## config.mk

```make
export PLATFORM = asap7
export DESIGN_NAME = instruction_fetch
export DESIGN_NICKNAME = d
export VERILOG_FILES = /design/src/rtl/instruction_fetch.sv
export SDC_FILE = /design/constraint.sdc
export NUM_CORES = 1
export LEC_CHECK = 0
export BUFFER_PORTS_ARGS = -buffer_cell BUFx4_ASAP7_75t_R
export CAP_MARGIN = 20
export CORE_ASPECT_RATIO = 0.75
export CORE_MARGIN = 2
export CORE_UTILIZATION = 55
export CORNER = TC
export CTS_CLUSTER_SIZE = 10
export DETAILED_ROUTE_END_ITERATION = 8
export GPL_ROUTABILITY_DRIVEN = 0
export PLACE_DENSITY = 0.75
export SETUP_SLACK_MARGIN = 20.0
export SLEW_MARGIN = 20
export SYNTH_ARGS = -nofsm -noshare
export SYNTH_HDL_FRONTEND = slang
export SYNTH_SLANG_ARGS = --single-unit
```

## constraint.sdc

```tcl
# times in ps, capacitances in fF
create_clock -name clk -period 480 [get_ports clk]
set_input_delay 48 -clock clk [delete_from_list [all_inputs] [get_ports clk]]
set_output_delay 48 -clock clk [all_outputs]
set_load 1 [all_outputs]
```

## src/rtl/instruction_fetch.sv

```systemverilog
// Instruction fetch with a two-pass flow: a label pass records branch targets, then a run pass
// fetches and redirects through the recorded label table.
module instruction_fetch (
  input  logic       clk,
  input  logic       reset,
  input  logic       start,
  output logic [7:0] imem_addr,
  input  logic [7:0] imem_data,
  output logic [7:0] program_counter,
  output logic [7:0] instruction,
  output logic       instr_valid,
  output logic       labelPassFlag,
  input  logic       labelFlag,
  input  logic [3:0] labelIndex,
  input  logic [7:0] labelValue,
  input  logic       branchTaken,
  input  logic [3:0] branchIndex,
  input  logic       outputPCResetFlag,
  input  logic       haltFlag,
  output logic       halted,
  output logic       fault
);
  typedef enum logic [1:0] {IDLE, LABEL_PASS, RUN, HALTED} state_t;

  state_t            r_state, w_nxt;
  logic [7:0]        r_pc, r_pcout, r_ins;
  logic              r_vld, r_lpf, r_halted, r_fault;
  logic [15:0][7:0]  r_tab;
  logic [15:0]       r_tab_vld;

  logic w_fetch, w_pc_zero, w_redir, w_tab_we, w_stop, w_fault;

  always_ff @(posedge clk) begin
    if (reset) r_state <= IDLE;
    else       r_state <= w_nxt;
  end

  // Priority inside RUN: halt beats branch beats increment.
  always_comb begin
    w_nxt     = r_state;
    w_fetch   = 1'b0;
    w_pc_zero = 1'b0;
    w_redir   = 1'b0;
    w_tab_we  = 1'b0;
    w_stop    = 1'b0;
    w_fault   = 1'b0;
    case (r_state)
      IDLE: if (start) begin
        w_nxt     = LABEL_PASS;
        w_pc_zero = 1'b1;
      end
      LABEL_PASS: begin
        w_tab_we = labelFlag;
        if (outputPCResetFlag) begin
          w_nxt     = RUN;
          w_pc_zero = 1'b1;
        end else begin
          w_fetch = 1'b1;
        end
      end
      RUN: begin
        if (haltFlag) begin
          w_nxt  = HALTED;
          w_stop = 1'b1;
        end else if (branchTaken) begin
          if (r_tab_vld[branchIndex]) begin
            w_redir = 1'b1;
          end else begin
            w_nxt   = HALTED;
            w_stop  = 1'b1;
            w_fault = 1'b1;
          end
        end else begin
          w_fetch = 1'b1;
        end
      end
      default: ;
    endcase
  end

  always_ff @(posedge clk) begin
    if (reset) begin
      r_pc      <= 8'h00;
      r_pcout   <= 8'h00;
      r_ins     <= 8'h00;
      r_vld     <= 1'b0;
      r_lpf     <= 1'b0;
      r_halted  <= 1'b0;
      r_fault   <= 1'b0;
      r_tab_vld <= '0;
    end else begin
      if (w_tab_we) begin
        r_tab[labelIndex]     <= labelValue;
        r_tab_vld[labelIndex] <= 1'b1;
      end
      if (w_pc_zero)    r_pc <= 8'h00;
      else if (w_redir) r_pc <= r_tab[branchIndex];
      else if (w_fetch) r_pc <= r_pc + 8'h01;
      if (w_fetch) begin
        r_ins   <= imem_data;
        r_pcout <= r_pc;
      end
      // Valid only on plain fetches: flushes, redirects, halts and idle all bubble.
      r_vld <= w_fetch;
      r_lpf <= (w_nxt == LABEL_PASS);
      if (w_stop)  r_halted <= 1'b1;
      if (w_fault) r_fault  <= 1'b1;
    end
  end

  assign imem_addr       = r_pc;
  assign program_counter = r_pcout;
  assign instruction     = r_ins;
  assign instr_valid     = r_vld;
  assign labelPassFlag   = r_lpf;
  assign halted          = r_halted;
  assign fault           = r_fault;
endmodule

```

## asap7_excerpts/config.mk

```make
# Some lines of asap7/config.mk
# A value set with ?= is a default, which the design's own settings replace.
export DONT_USE_CELLS          = *x1p*_ASAP7* *xp*_ASAP7*
export DONT_USE_CELLS          += SDF* ICG*
export IO_PLACER_H             ?= M4
export IO_PLACER_V             ?= M5
export PLACE_DENSITY ?= 0.60
export MIN_ROUTING_LAYER       ?= M2
export MIN_CLK_ROUTING_LAYER   ?= M4
export MAX_ROUTING_LAYER       ?= M7
```

## asap7_excerpts/tech.lef

```lef
# Some lines of asap7/lef/asap7_tech_1x_201209.lef
LAYER M2
  TYPE ROUTING ;
  DIRECTION HORIZONTAL ;
  WIDTH 0.018 ;
  PITCH 0.045 0.036 ;
END M2
LAYER M3
  TYPE ROUTING ;
  DIRECTION VERTICAL ;
  PITCH 0.036 ;
  WIDTH 0.018 ;
END M3
LAYER M4
  TYPE ROUTING ;
  DIRECTION HORIZONTAL ;
  PITCH 0.048 ;
  WIDTH 0.024 ;
END M4
LAYER M5
  TYPE ROUTING ;
  DIRECTION VERTICAL ;
  PITCH 0.048 ;
  WIDTH 0.024 ;
END M5
LAYER M6
  TYPE ROUTING ;
  DIRECTION HORIZONTAL ;
  PITCH 0.064 ;
  WIDTH 0.032 ;
END M6
LAYER M7
  TYPE ROUTING ;
  DIRECTION VERTICAL ;
  PITCH 0.064 ;
  WIDTH 0.032 ;
  TYPE ROUTING ;
  DIRECTION VERTICAL ;
END M7
# Some lines of asap7/lef/asap7sc7p5t_28_R_1x_220121a.lef
SITE asap7sc7p5t
  CLASS CORE ;
  SIZE 0.054 BY 0.270 ;
END asap7sc7p5t
```

## asap7_excerpts/setRC.tcl

```tcl
# Some lines of asap7/setRC.tcl
# Resistance in kohm and capacitance in fF, per um of wire. Final timing uses extracted values instead.
set_layer_rc -layer M2 -resistance 4.62311E-02 -capacitance 1.84542E-01
set_layer_rc -layer M3 -resistance 3.63251E-02 -capacitance 1.53955E-01
set_layer_rc -layer M4 -resistance 2.03083E-02 -capacitance 1.89434E-01
set_layer_rc -layer M5 -resistance 1.93005E-02 -capacitance 1.71593E-01
set_layer_rc -layer M6 -resistance 1.18619E-02 -capacitance 1.76146E-01
set_layer_rc -layer M7 -resistance 1.25311E-02 -capacitance 1.47030E-01
set_wire_rc -signal -resistance 3.23151E-02 -capacitance 1.73323E-01
set_wire_rc -clock -resistance 5.13971E-02 -capacitance 1.44549E-01
```

## asap7_excerpts/cells.lib

```liberty
/* An excerpt, not the whole library; the values are those that the flow read. Cells: for some kinds
   of gate, the type with the most total area after synthesis of run 1. Some cells of the worst
   setup path after layout of run 1 are included. Delay tables are given for some arcs of that path.
   Where several tables fit an arc's edges, the slowest sets its delay; tables that set no delay on
   this path are left out. All files have the units and conditions of the first. Everything else is
   left out. */
/* asap7/lib/NLDM/asap7sc7p5t_AO_RVT_TT_nldm_211120.lib.gz */
library (asap7sc7p5t_AO_RVT_TT_nldm_211120) {
  delay_model : table_lookup;
  capacitive_load_unit (1,ff);
  leakage_power_unit : "1pW";
  time_unit : "1ps";
  voltage_unit : "1V";
  input_threshold_pct_fall : 50;
  input_threshold_pct_rise : 50;
  nom_temperature : 25;
  nom_voltage : 0.7;
  output_threshold_pct_fall : 50;
  output_threshold_pct_rise : 50;
  slew_lower_threshold_pct_fall : 10;
  slew_lower_threshold_pct_rise : 10;
  slew_upper_threshold_pct_fall : 90;
  slew_upper_threshold_pct_rise : 90;
  operating_conditions (PVT_0P7V_25C) {
    process : 1;
    temperature : 25;
    voltage : 0.7;
  }
  lu_table_template (delay_template_7x7_x1) {
    variable_1 : input_net_transition;
    variable_2 : total_output_net_capacitance;
  }
  cell (AO21x1_ASAP7_75t_R) {
    area : 0.08748;
    leakage_power () {
      value : 121.333;
    }
    pin (Y) {
      direction : output;
      function : "(A1 * A2) + (B)";
    }
    pin (A1) {
      direction : input;
      capacitance : 0.556025;
      rise_capacitance : 0.556025;
      fall_capacitance : 0.547479;
    }
    pin (A2) {
      direction : input;
      capacitance : 0.57002;
      rise_capacitance : 0.57002;
      fall_capacitance : 0.56961;
    }
    pin (B) {
      direction : input;
      capacitance : 0.570737;
      rise_capacitance : 0.56451;
      fall_capacitance : 0.570737;
    }
  }
  cell (AO21x2_ASAP7_75t_R) {
    area : 0.10206;
    pin (Y) {
      direction : output;
      function : "(A1 * A2) + (B)";
      timing () {
        related_pin : "B";
        timing_sense : positive_unate;
        timing_type : combinational;
        when : "(!A1 * A2)";
        cell_fall (delay_template_7x7_x1) {
          index_1 ("5, 10, 20, 40, 80, 160, 320");
          index_2 ("1.44, 2.88, 5.76, 11.52, 23.04, 46.08, 92.16");
          values ( \
            "25.3696, 28.8538, 34.6081, 44.69, 63.7281, 101.22, 175.987", \
            "26.6295, 30.1124, 35.8648, 45.9498, 64.9904, 102.484, 177.252", \
            "29.1894, 32.6963, 38.4512, 48.5355, 67.5817, 105.079, 179.854", \
            "34.1224, 37.5864, 43.2999, 53.4148, 72.4574, 109.941, 184.702", \
            "41.351, 45.0152, 50.9748, 61.3728, 80.532, 118.021, 192.775", \
            "52.1815, 56.1485, 62.4255, 72.9773, 92.2579, 129.884, 204.626", \
            "67.6085, 72.0037, 78.7969, 89.6165, 109.178, 146.751, 221.601" \
          );
        }
      }
    }
    pin (A1) {
      direction : input;
      capacitance : 0.556339;
      rise_capacitance : 0.556339;
      fall_capacitance : 0.548766;
    }
    pin (A2) {
      direction : input;
      capacitance : 0.5718;
      rise_capacitance : 0.5718;
      fall_capacitance : 0.571398;
    }
    pin (B) {
      direction : input;
      capacitance : 0.572446;
      rise_capacitance : 0.565206;
      fall_capacitance : 0.572446;
    }
  }
}
/* asap7/lib/NLDM/asap7sc7p5t_SEQ_RVT_TT_nldm_220123.lib */
library (asap7sc7p5t_SEQ_RVT_TT_nldm_220123) {
  lu_table_template (delay_template_7x7) {
    variable_1 : input_net_transition;
    variable_2 : total_output_net_capacitance;
  }
  cell (DFFHQNx1_ASAP7_75t_R) {
    area : 0.2916;
    leakage_power () {
      value : 229.737;
    }
    pin (QN) {
      direction : output;
      function : "IQN";
      timing () {
        related_pin : "CLK";
        timing_sense : non_unate;
        timing_type : rising_edge;
        cell_fall (delay_template_7x7) {
          index_1 ("5, 10, 20, 40, 80, 160, 320");
          index_2 ("0.72, 1.44, 2.88, 5.76, 11.52, 23.04, 46.08");
          values ( \
            "45.3965, 50.6291, 58.9449, 71.3712, 92.0028, 130.155, 205.035", \
            "47.1353, 52.3665, 60.6831, 73.1098, 93.7363, 131.906, 206.78", \
            "50.4067, 55.6394, 63.9543, 76.3841, 97.0178, 135.181, 210.049", \
            "56.0443, 61.2689, 69.5821, 82.014, 102.663, 140.816, 215.688", \
            "63.7522, 69.0054, 77.3232, 89.7627, 110.403, 148.556, 223.446", \
            "74.2208, 79.4393, 87.7537, 100.194, 120.85, 159.017, 233.905", \
            "88.24, 93.4425, 101.744, 114.199, 134.848, 173.039, 247.907" \
          );
        }
      }
    }
    pin (CLK) {
      direction : input;
      capacitance : 0.474736;
      rise_capacitance : 0.474467;
      fall_capacitance : 0.474736;
    }
    pin (D) {
      direction : input;
      capacitance : 0.558822;
      rise_capacitance : 0.558822;
      fall_capacitance : 0.555706;
    }
    ff (IQN,IQNN) {
      clocked_on : "CLK";
      next_state : "!D";
    }
  }
}
/* asap7/lib/NLDM/asap7sc7p5t_SIMPLE_RVT_TT_nldm_211120.lib.gz */
library (asap7sc7p5t_SIMPLE_RVT_TT_nldm_211120) {
  lu_table_template (delay_template_7x7_x1) {
    variable_1 : input_net_transition;
    variable_2 : total_output_net_capacitance;
  }
  cell (AND3x2_ASAP7_75t_R) {
    area : 0.10206;
    pin (Y) {
      direction : output;
      function : "(A * B * C)";
      timing () {
        related_pin : "C";
        timing_sense : positive_unate;
        timing_type : combinational;
        cell_rise (delay_template_7x7_x1) {
          index_1 ("5, 10, 20, 40, 80, 160, 320");
          index_2 ("1.44, 2.88, 5.76, 11.52, 23.04, 46.08, 92.16");
          values ( \
            "28.4728, 32.6831, 39.7317, 52.047, 75.2912, 121.055, 212.298", \
            "29.4697, 33.7003, 40.7189, 53.0477, 76.2964, 122.062, 213.306", \
            "31.2282, 35.4503, 42.4822, 54.8021, 78.0484, 123.815, 215.06", \
            "34.4081, 38.6783, 45.7225, 58.0722, 81.328, 127.091, 218.334", \
            "39.4322, 43.8043, 50.9881, 63.4838, 86.8815, 132.658, 223.892", \
            "46.8616, 51.4151, 58.7576, 71.4573, 94.9585, 140.929, 232.218", \
            "57.3163, 62.2785, 70.1061, 83.1263, 106.639, 152.69, 244.015" \
          );
        }
      }
    }
    pin (A) {
      direction : input;
      capacitance : 0.590458;
      rise_capacitance : 0.589166;
      fall_capacitance : 0.590458;
    }
    pin (B) {
      direction : input;
      capacitance : 0.550805;
      rise_capacitance : 0.550805;
      fall_capacitance : 0.539369;
    }
    pin (C) {
      direction : input;
      capacitance : 0.584114;
      rise_capacitance : 0.584114;
      fall_capacitance : 0.571866;
    }
  }
  cell (NOR2x1_ASAP7_75t_R) {
    area : 0.08748;
    leakage_power () {
      value : 82.0628;
    }
    pin (Y) {
      direction : output;
      function : "(!A * !B)";
    }
    pin (A) {
      direction : input;
      capacitance : 1.00136;
      rise_capacitance : 0.963743;
      fall_capacitance : 1.00136;
    }
    pin (B) {
      direction : input;
      capacitance : 1.01718;
      rise_capacitance : 1.01718;
      fall_capacitance : 1.01471;
    }
  }
}
```

# Word level (Yosys, flattened, before mapping)
# Cells that the tools add are included.
# totals
ff_bits	174
inputBits	31
out_inout_bits	28
word_cells	74
# op_classes
addsub	1
n_lt_le_gt_ge	3
n_eq_ne	3
muxes	35
bitwise_logic	2
n_reduce_logical	5
# ops
op	count
$bwmux 128	1
$bmux 8 s4	1
$demux 8 s4	1
$mux 8	4
$mux 1	18
$or 16x16->16	1
$lt 4x5->1 const B	2
$mux 2	5
$add 8x1->8 const B	1
$pmux 2 s3	1
$bmux 1 s4	1
$demux 1 s4	1
$eq 2x1->1 const B	2
$ge 4x1->1 const B	1
$pmux 1 s2	2
$eq 2x2->1 const B	1
$logic_not 2->1	1
$reduce_and 2->1	1
$reduce_bool 2->1	1
$reduce_or 2->1	1
$logic_and 1x1->1	1
$not 1->1	1

# Depth between registers and ports, before layout
# Gate-level depths: netlist of run 1.
# depth
word_depth	7
depth_mapped	9
mapped_depth_nobuf	6

# Worst setup path before layout of run 1
# OpenSTA, ideal clock, no wires.
# synth_path
path_type	register to register
start	register r_state[0]
end	register r_tab[62] in the netlist's numbering
arrival_ps	273.1
slack_ps	201.1
path_stages_with_launch	9
path_buffers	2
path_cell_list	DFFHQNx1 > INVx1 > AND4x2 > AND3x2 > AND3x1 > BUFx6f > BUFx12f > NOR2x1 > AO21x2
# synth_via
elab_chain_len	3
# synth_rtl
item	line_no	source
from (decl)	25	state_t r_state, w_nxt;
from (signal assigned)	35	else r_state <= w_nxt;
$eq 2x1->1	47	case (r_state)
$mux 1	47	
$reduce_and 2->1 (no source line)	n/a	
to (signal, indexed assignment)	93	r_tab[labelIndex] <= labelValue;
to (decl)	28	logic [15:0][7:0] r_tab;
# No other way between the ends.
# A chain may end at the register's enable or synchronous reset.

# Final worst setup path of run 1
# layout_path
start	register r_state[0]
end	register r_tab[126] in the netlist's numbering
# Same word-level chain as after synthesis.

# The excerpt's cells in the synthesized netlist of run 1
# synth_cells_by_type
cell_type	count	total_area_um2
DFFHQNx1	174	50.738
AO21x1	156	13.647
NOR2x1	122	10.673
AND3x2	4	0.408
AO21x2	3	0.306
other types (31)	476	43.259
total	935	119.031

# Worst setup path after layout of run 1, arc by arc
# Extracted parasitics: loads include the wires, and delays are computed at the effective capacitance, not at the whole load.
# layout_launch
path_type	register to register
launch_clk_at_ps	86.0
# layout_arcs
cell_type	pins	edges	wire_delay_in_ps	input_slew_ps	load_fF	arc_delay_ps
DFFHQNx1	CLK->QN	rise->fall	0.0	17.2	4.72	70.7
INVx1	A->Y	fall->rise	0.5	49.2	1.89	24.9
AND4x2	B->Y	rise->rise	0.1	29.4	4.42	48.0
AND3x2	C->Y	rise->rise	1.5	32.6	4.04	40.2
AND3x1	C->Y	rise->rise	0.3	26.6	16.17	86.8
NOR2x1	B->Y	rise->fall	6.2	156.8	0.76	27.1
AO21x2	B->Y	fall->fall	0.1	30.7	0.60	29.8
# layout_path_end
arrival_ps	422.2
required_time_ps	558.3
slack_ps	136.0

==> flow_summary.ini, run 1 <==
[global_routing]
grt_start_max_net_pins = 45
first_global_vias = 7060
grt_first_pass_wirelength_um = 3792
groute.usage.overall = 0.08516
grt-ovfl-total = 0

[floorplan]
die_h_um = 16.74
die_w_um = 20.99
fp-row-count = 46
fp.coreArea_um2 = 209.9
die_area_um2 = 351.3
start_util = 0.5670
pin_count = 59

[synth]
synth_top_cell_by_area = DFFHQNx1
synth_compound_area_frac = 0.2451
yosysWarnings = 1
yosysSeqAreaShare = 0.4263
synth_comb_area_leader = compound AO/OA/AOI/OAI gates
synth.distinct_cells = 36
async_flop_share = 0
synthAdderAreaFrac = 0
syn-cell-area_um2 = 119.0
synth.top_cell.area_share = 0.4263
ys_top_cells_by_area = DFFHQNx1, AO21x1, NOR2x1
syn_avg_cell_area_um2 = 0.1273
yosys.area_share.xor_xnor = 0.002695
synthTopCellsByCount = DFFHQNx1, AO21x1, NOR2x1, INVx1, NAND2x1
synth_simple_gate_area_frac = 0.2402
synth_most_common_cell = DFFHQNx1
syn_nets = 966
synth_seq_cells = 174
synth_flop_cell = DFFHQNx1
syn_inst = 935

[sta]
timing.final.crit_share = 0.7166
fin_setup_tns_ps = 0
worst_pin_slew_ps = 159.6
setup_ws_ps = 136.0
slew_headroom = 0.5012
fmax_ghz = 2.907
drv_slew = 0
skew_ps = 5.785
finalSetupViolations = 0
hold_violations = 0
period_needed_ps = 344.0
rsz0062_at_grt = no

[place]
place_ws_ps = 135.3
numPortBuffers = 58
place_inst = 1032
dp_hpwl_um = 1715

[route]
drtPass1Iterations = 4
via_per_inst = 7.606
drtAntennaViolNets = 0
routed_wl_um = 2475
drcViolationCount = 0
wire_per_inst_um = 2.322
vias = 8108
drt_iter0_drc = 273

[clock_network]
cts_root_buffer = BUFx4
cts_max_level = 4
clockBufferDepth = 2
cts_tree = done
post_cts.repair.setup_buffers = 0
clock_latency_ps = 87
cts.sinks = 174
cts_made_buffers = 17
clkTransAtPathRegs_ps = 17

[min_path]
hold_class = in2reg
min_path_cells = 2

[cells_and_area]
multi_input_area_um2 = 58.09
nets = 992
drive_gt1_frac = 0.2741
antennaDiodeCount = 0
fill_cells = 1064
final_core_util = 0.6132
area_growth_pct = 8.146
final-seq-area_um2 = 50.74
final_cell_count_no_fill = 1066

[pwr]
p_leak_nw = 117.9
vdd_ir_drop_max_mv = 2.768
p_per_area_nw_per_um2 = 8937

[worst_setup_path]
cp.required_ps = 558
cp.arrival_ps = 422
r2r_cells = 6
critPathLaunchType = flip-flop
worst-setup-path-type = reg2reg
worst-path-max-fanout = 17
crit_path_end_kind = flip-flop

[outcome]
status = complete, no violations

[run]
max_cap_violations = 0
[critical path, cell delays in order, from the launching register on]
cell and delay [ps]:
DFFHQNx1 71, INVx1 25, AND4x2 48, AND3x2 40, AND3x1 87, NOR2x1 27, AO21x2 30
[metal layers]
layer	track usage	part of all wire	wire length (um)	vias to the layer above
M1	-	-	-	3163
M2	0.2197	0.43	1058	4376
M3	0.1485	0.43	1071	496
M4	0.02753	0.11	272	70
M5	0.02179	0.028	70	3
M6	0	0.00040	1	0
M7	0	0	0	-
[through the flow]
stage / cell area [um2] / power [mW] / hold slack, ps
floorplan: 119.0 / 0.7337 / 45.11
global placement: 122.5 / 0.7647 / 54.21
detailed placement: 122.6 / 0.7661 / 54.82
CTS: 128.7 / 1.152 / 4.188
global route: 128.7 / 1.176 / 1.214
finish: 128.7 / 1.150 / 5.360
[layout make-up]
cell class / instances / share of cell area
multi-input cells: 601 / 0.4512
repair buffers: 67 / 0.05278
clock inverters: 9 / 0.007702
flip-flops and latches: 174 / 0.3942
clock buffers: 23 / 0.03874
well taps: 92 / 0.02084
inverters: 100 / 0.03455
[cells by family (layout without fill, tap and decap cells)]
logic type | after synthesis | after routing
and+or+nand+nor | 311 | 311
buffers and inverters | 160 | 199
xor gates and xnor gates | 2 | 2
DFF | 174 | 174
AOI/OAI and AO/OA | 288 | 288
[flip-flops by register name, indices dropped and copies added, names as in the netlist]
| register | flops |
|---|---|
| r_tab | 128 |
| r_tab_vld | 16 |
| imem_addr | 8 |
| instruction | 8 |
| program_counter | 8 |
| r_state | 2 |
| fault | 1 |
| halted | 1 |
| instr_valid | 1 |
| labelPassFlag | 1 |
[where the power goes]
group | total (mW) | internal (mW) | switching (mW)
Sequential | 0.560 | 0.519 | 0.0407
Combinational | 0.194 | 0.110 | 0.0839
Clock | 0.397 | 0.227 | 0.170
[path summary, 6_finish.rpt]
| check | startpoint | endpoint | slack, ps |
|---|---|---|---|
| worst max-delay path | r_state[0] | r_tab[126] | 136 |
| worst min-delay path | labelValue[3] | r_tab[51] | 5 |
| worst min register to register | r_tab_vld[3] | r_tab_vld[3] | 54 |
| worst max register to register | r_state[0] | r_tab[126] | 136 |
[placed cells by master, fill, tap and decap left out, types with 16 or more instances in the layout]
cell type / instances
BUFx10: 16
OR2x2: 16
NAND2x1: 86
DFFHQNx1: 174
OA21x2: 22
INVx1: 97
NOR2x1: 122
AND2x2: 24
AO21x1: 156
OA211x2: 74
BUFx4: 59
OR3x1: 19
OAI21x1: 18
[timing repair]
action,4_1_cts,5_1_grt
endpoints found under the hold margin,2,0
hold buffers,2,0
resized for setup,0,0
Note: power is estimated with default switching activity, not from simulation.
==> run 2, diff against run 1 <==
PLACE_DENSITY = 0.78   (was 0.75)
clock period = 287 ps   (was 480 ps; I/O delays follow)
==> run 2 against run 1 <==
Cell area increased by 6.6%. First-iteration DRC count decreased by 11%. Count of clock-buffer cells in the layout increased by 3. Combinational power increased by 82%. Hold slack got worse by 1.1 ps. Clock skew increased by 0.14 ps. Non-clock buffer count increased by 70. Setup slack got worse by 120 ps. Final cell count increased by 7.2%. Via count increased by 6.9%. Clock power increased by 69%. Maximum frequency increased by 25%.
==> flow_summary.ini, run 2 (synthesized netlist as in run 1, its figures left out) <==
[clock_network]
clock_latency_ps = 87
cts_root_buffer = BUFx4
cts_made_buffers = 17
cts_tree = done
cts_max_level = 4
clkTransAtPathRegs_ps = 18
clockBufferDepth = 2
cts.sinks = 174

[sta]
timing.final.crit_share = 0.9562
finalSetupViolations = 0
worst_pin_slew_ps = 88.50
slew_headroom = 0.7235
fmax_ghz = 3.644
rsz0062_at_grt = yes
skew_ps = 5.928
fin_setup_tns_ps = 0
drv_slew = 0
period_needed_ps = 274.4
hold_violations = 0

[global_routing]
use_m4 = 0.03186
m3_usage = 0.1574
grt_first_pass_wirelength_um = 3977
groute.usage.overall = 0.08907
grt_most_used_layer = M2
grt-ovfl-total = 0
first_global_vias = 7340
grt.m2_usage = 0.2252
grt_start_max_net_pins = 37

[floorplan]
die_area_um2 = 351.3
die_h_um = 16.74
start_util = 0.5670
fp.coreArea_um2 = 209.9
fp-row-count = 46
die_w_um = 20.99
pin_count = 59

[place]
dp_hpwl_um = 1813
numPortBuffers = 58

[cells_and_area]
final_cell_mix = DFFHQNx1, AO21x1, NOR2x1
final-seq-area_um2 = 50.74
layout_commonest_cell = DFFHQNx1
top_register = r_tab
nets = 1070
largest_register_ffs = 128
drive_gt1_frac = 0.3330
fill_cells = 1041
area_growth_pct = 15.24
largest_registers = r_tab (128), r_tab_vld (16)
final_core_util = 0.6534
antennaDiodeCount = 0
multi_input_area_um2 = 60.24

[route]
wire_per_inst_um = 2.456
vias = 8667
drtAntennaViolNets = 0
drcViolationCount = 0
via_per_inst = 7.583
drt_iter0_drc = 242
drtPass1Iterations = 4
routed_wl_um = 2807

[worst_setup_path]
cp.required_ps = 358
worst-path-max-fanout = 6
worst-setup-path-type = reg2reg
critPathLaunchType = flip-flop
cp.arrival_ps = 345
crit_path_end_kind = flip-flop

[pwr]
vdd_ir_drop_max_mv = 4.872
p_leak_nw = 131.9
p_per_area_nw_per_um2 = 14290

[min_path]
hold_class = in2reg

[outcome]
status = complete, no violations

[run]
max_cap_violations = 0
-- run 2: power breakdown --
part / leakage (nW) / internal, mW / total [mW] / switching [mW]
clock: 8.58 / 0.399 / 0.672 / 0.274
combinational: 85.1 / 0.201 / 0.353 / 0.152
sequential: 38.3 / 0.868 / 0.935 / 0.0668
total: 132 / 1.47 / 1.96 / 0.492
-- run 2: layout make-up --
cell class                 count  area share
sequential                   174      0.3699
inverter                     100     0.03253
clock buffer                  26     0.03922
timing repair buffer         137     0.09641
clock inverter                 5    0.003189
multi-input combinational    609      0.4392
tap                           92     0.01956
-- run 2: repair_timing --
item	CTS	global route
cloned	1	12
setup buffers	2	4
hold buffers	14	13
endpoints found under the hold margin	134	14
endpoints found under the setup margin	111	84
gates resized for setup	5	20
pin swaps	1	6
-- run 2: worst paths after layout --
kind	to	start	depth (start not counted)	slack, ps
worst max-delay path	imem_addr[6]	r_state[0]	6	13
worst max register to register	imem_addr[6]	r_state[0]	6	13
worst min-delay path	r_tab[19]	labelValue[3]	3	4
worst min register to register	r_tab_vld[3]	r_tab_vld[3]	1	53
-- run 2: layer usage --
layer,share of wire,up-vias,routed length [um]
M1,-,3329,-
M2,0.38,4598,1072
M3,0.43,651,1215
M4,0.15,82,418
M5,0.035,7,98
M6,0.00071,0,2
M7,0,-,0
-- run 2: worst max-delay path, stage by stage (launching register included) --
cell	delay [ps]
DFFHQNx1	62
BUFx3	27
AND4x2	45
AOI21x1	25
OR5x1	51
OA211x2	38
OAI21x1	9
-- run 2: per-stage QoR --
stage	setup WS, ps	instance area [um2]	hold slack, ps	instances	power (mW)
after floorplan	9.562	119.6	25.59	935	1.228
after global placement	4.957	126.4	53.56	1066	1.289
after detailed placement	4.070	126.4	53.53	1066	1.292
after CTS	17.30	133.7	0.9418	1114	1.949
after global routing	6.092	137.2	0.5840	1143	2.004
final	12.57	137.2	4.230	1143	1.960
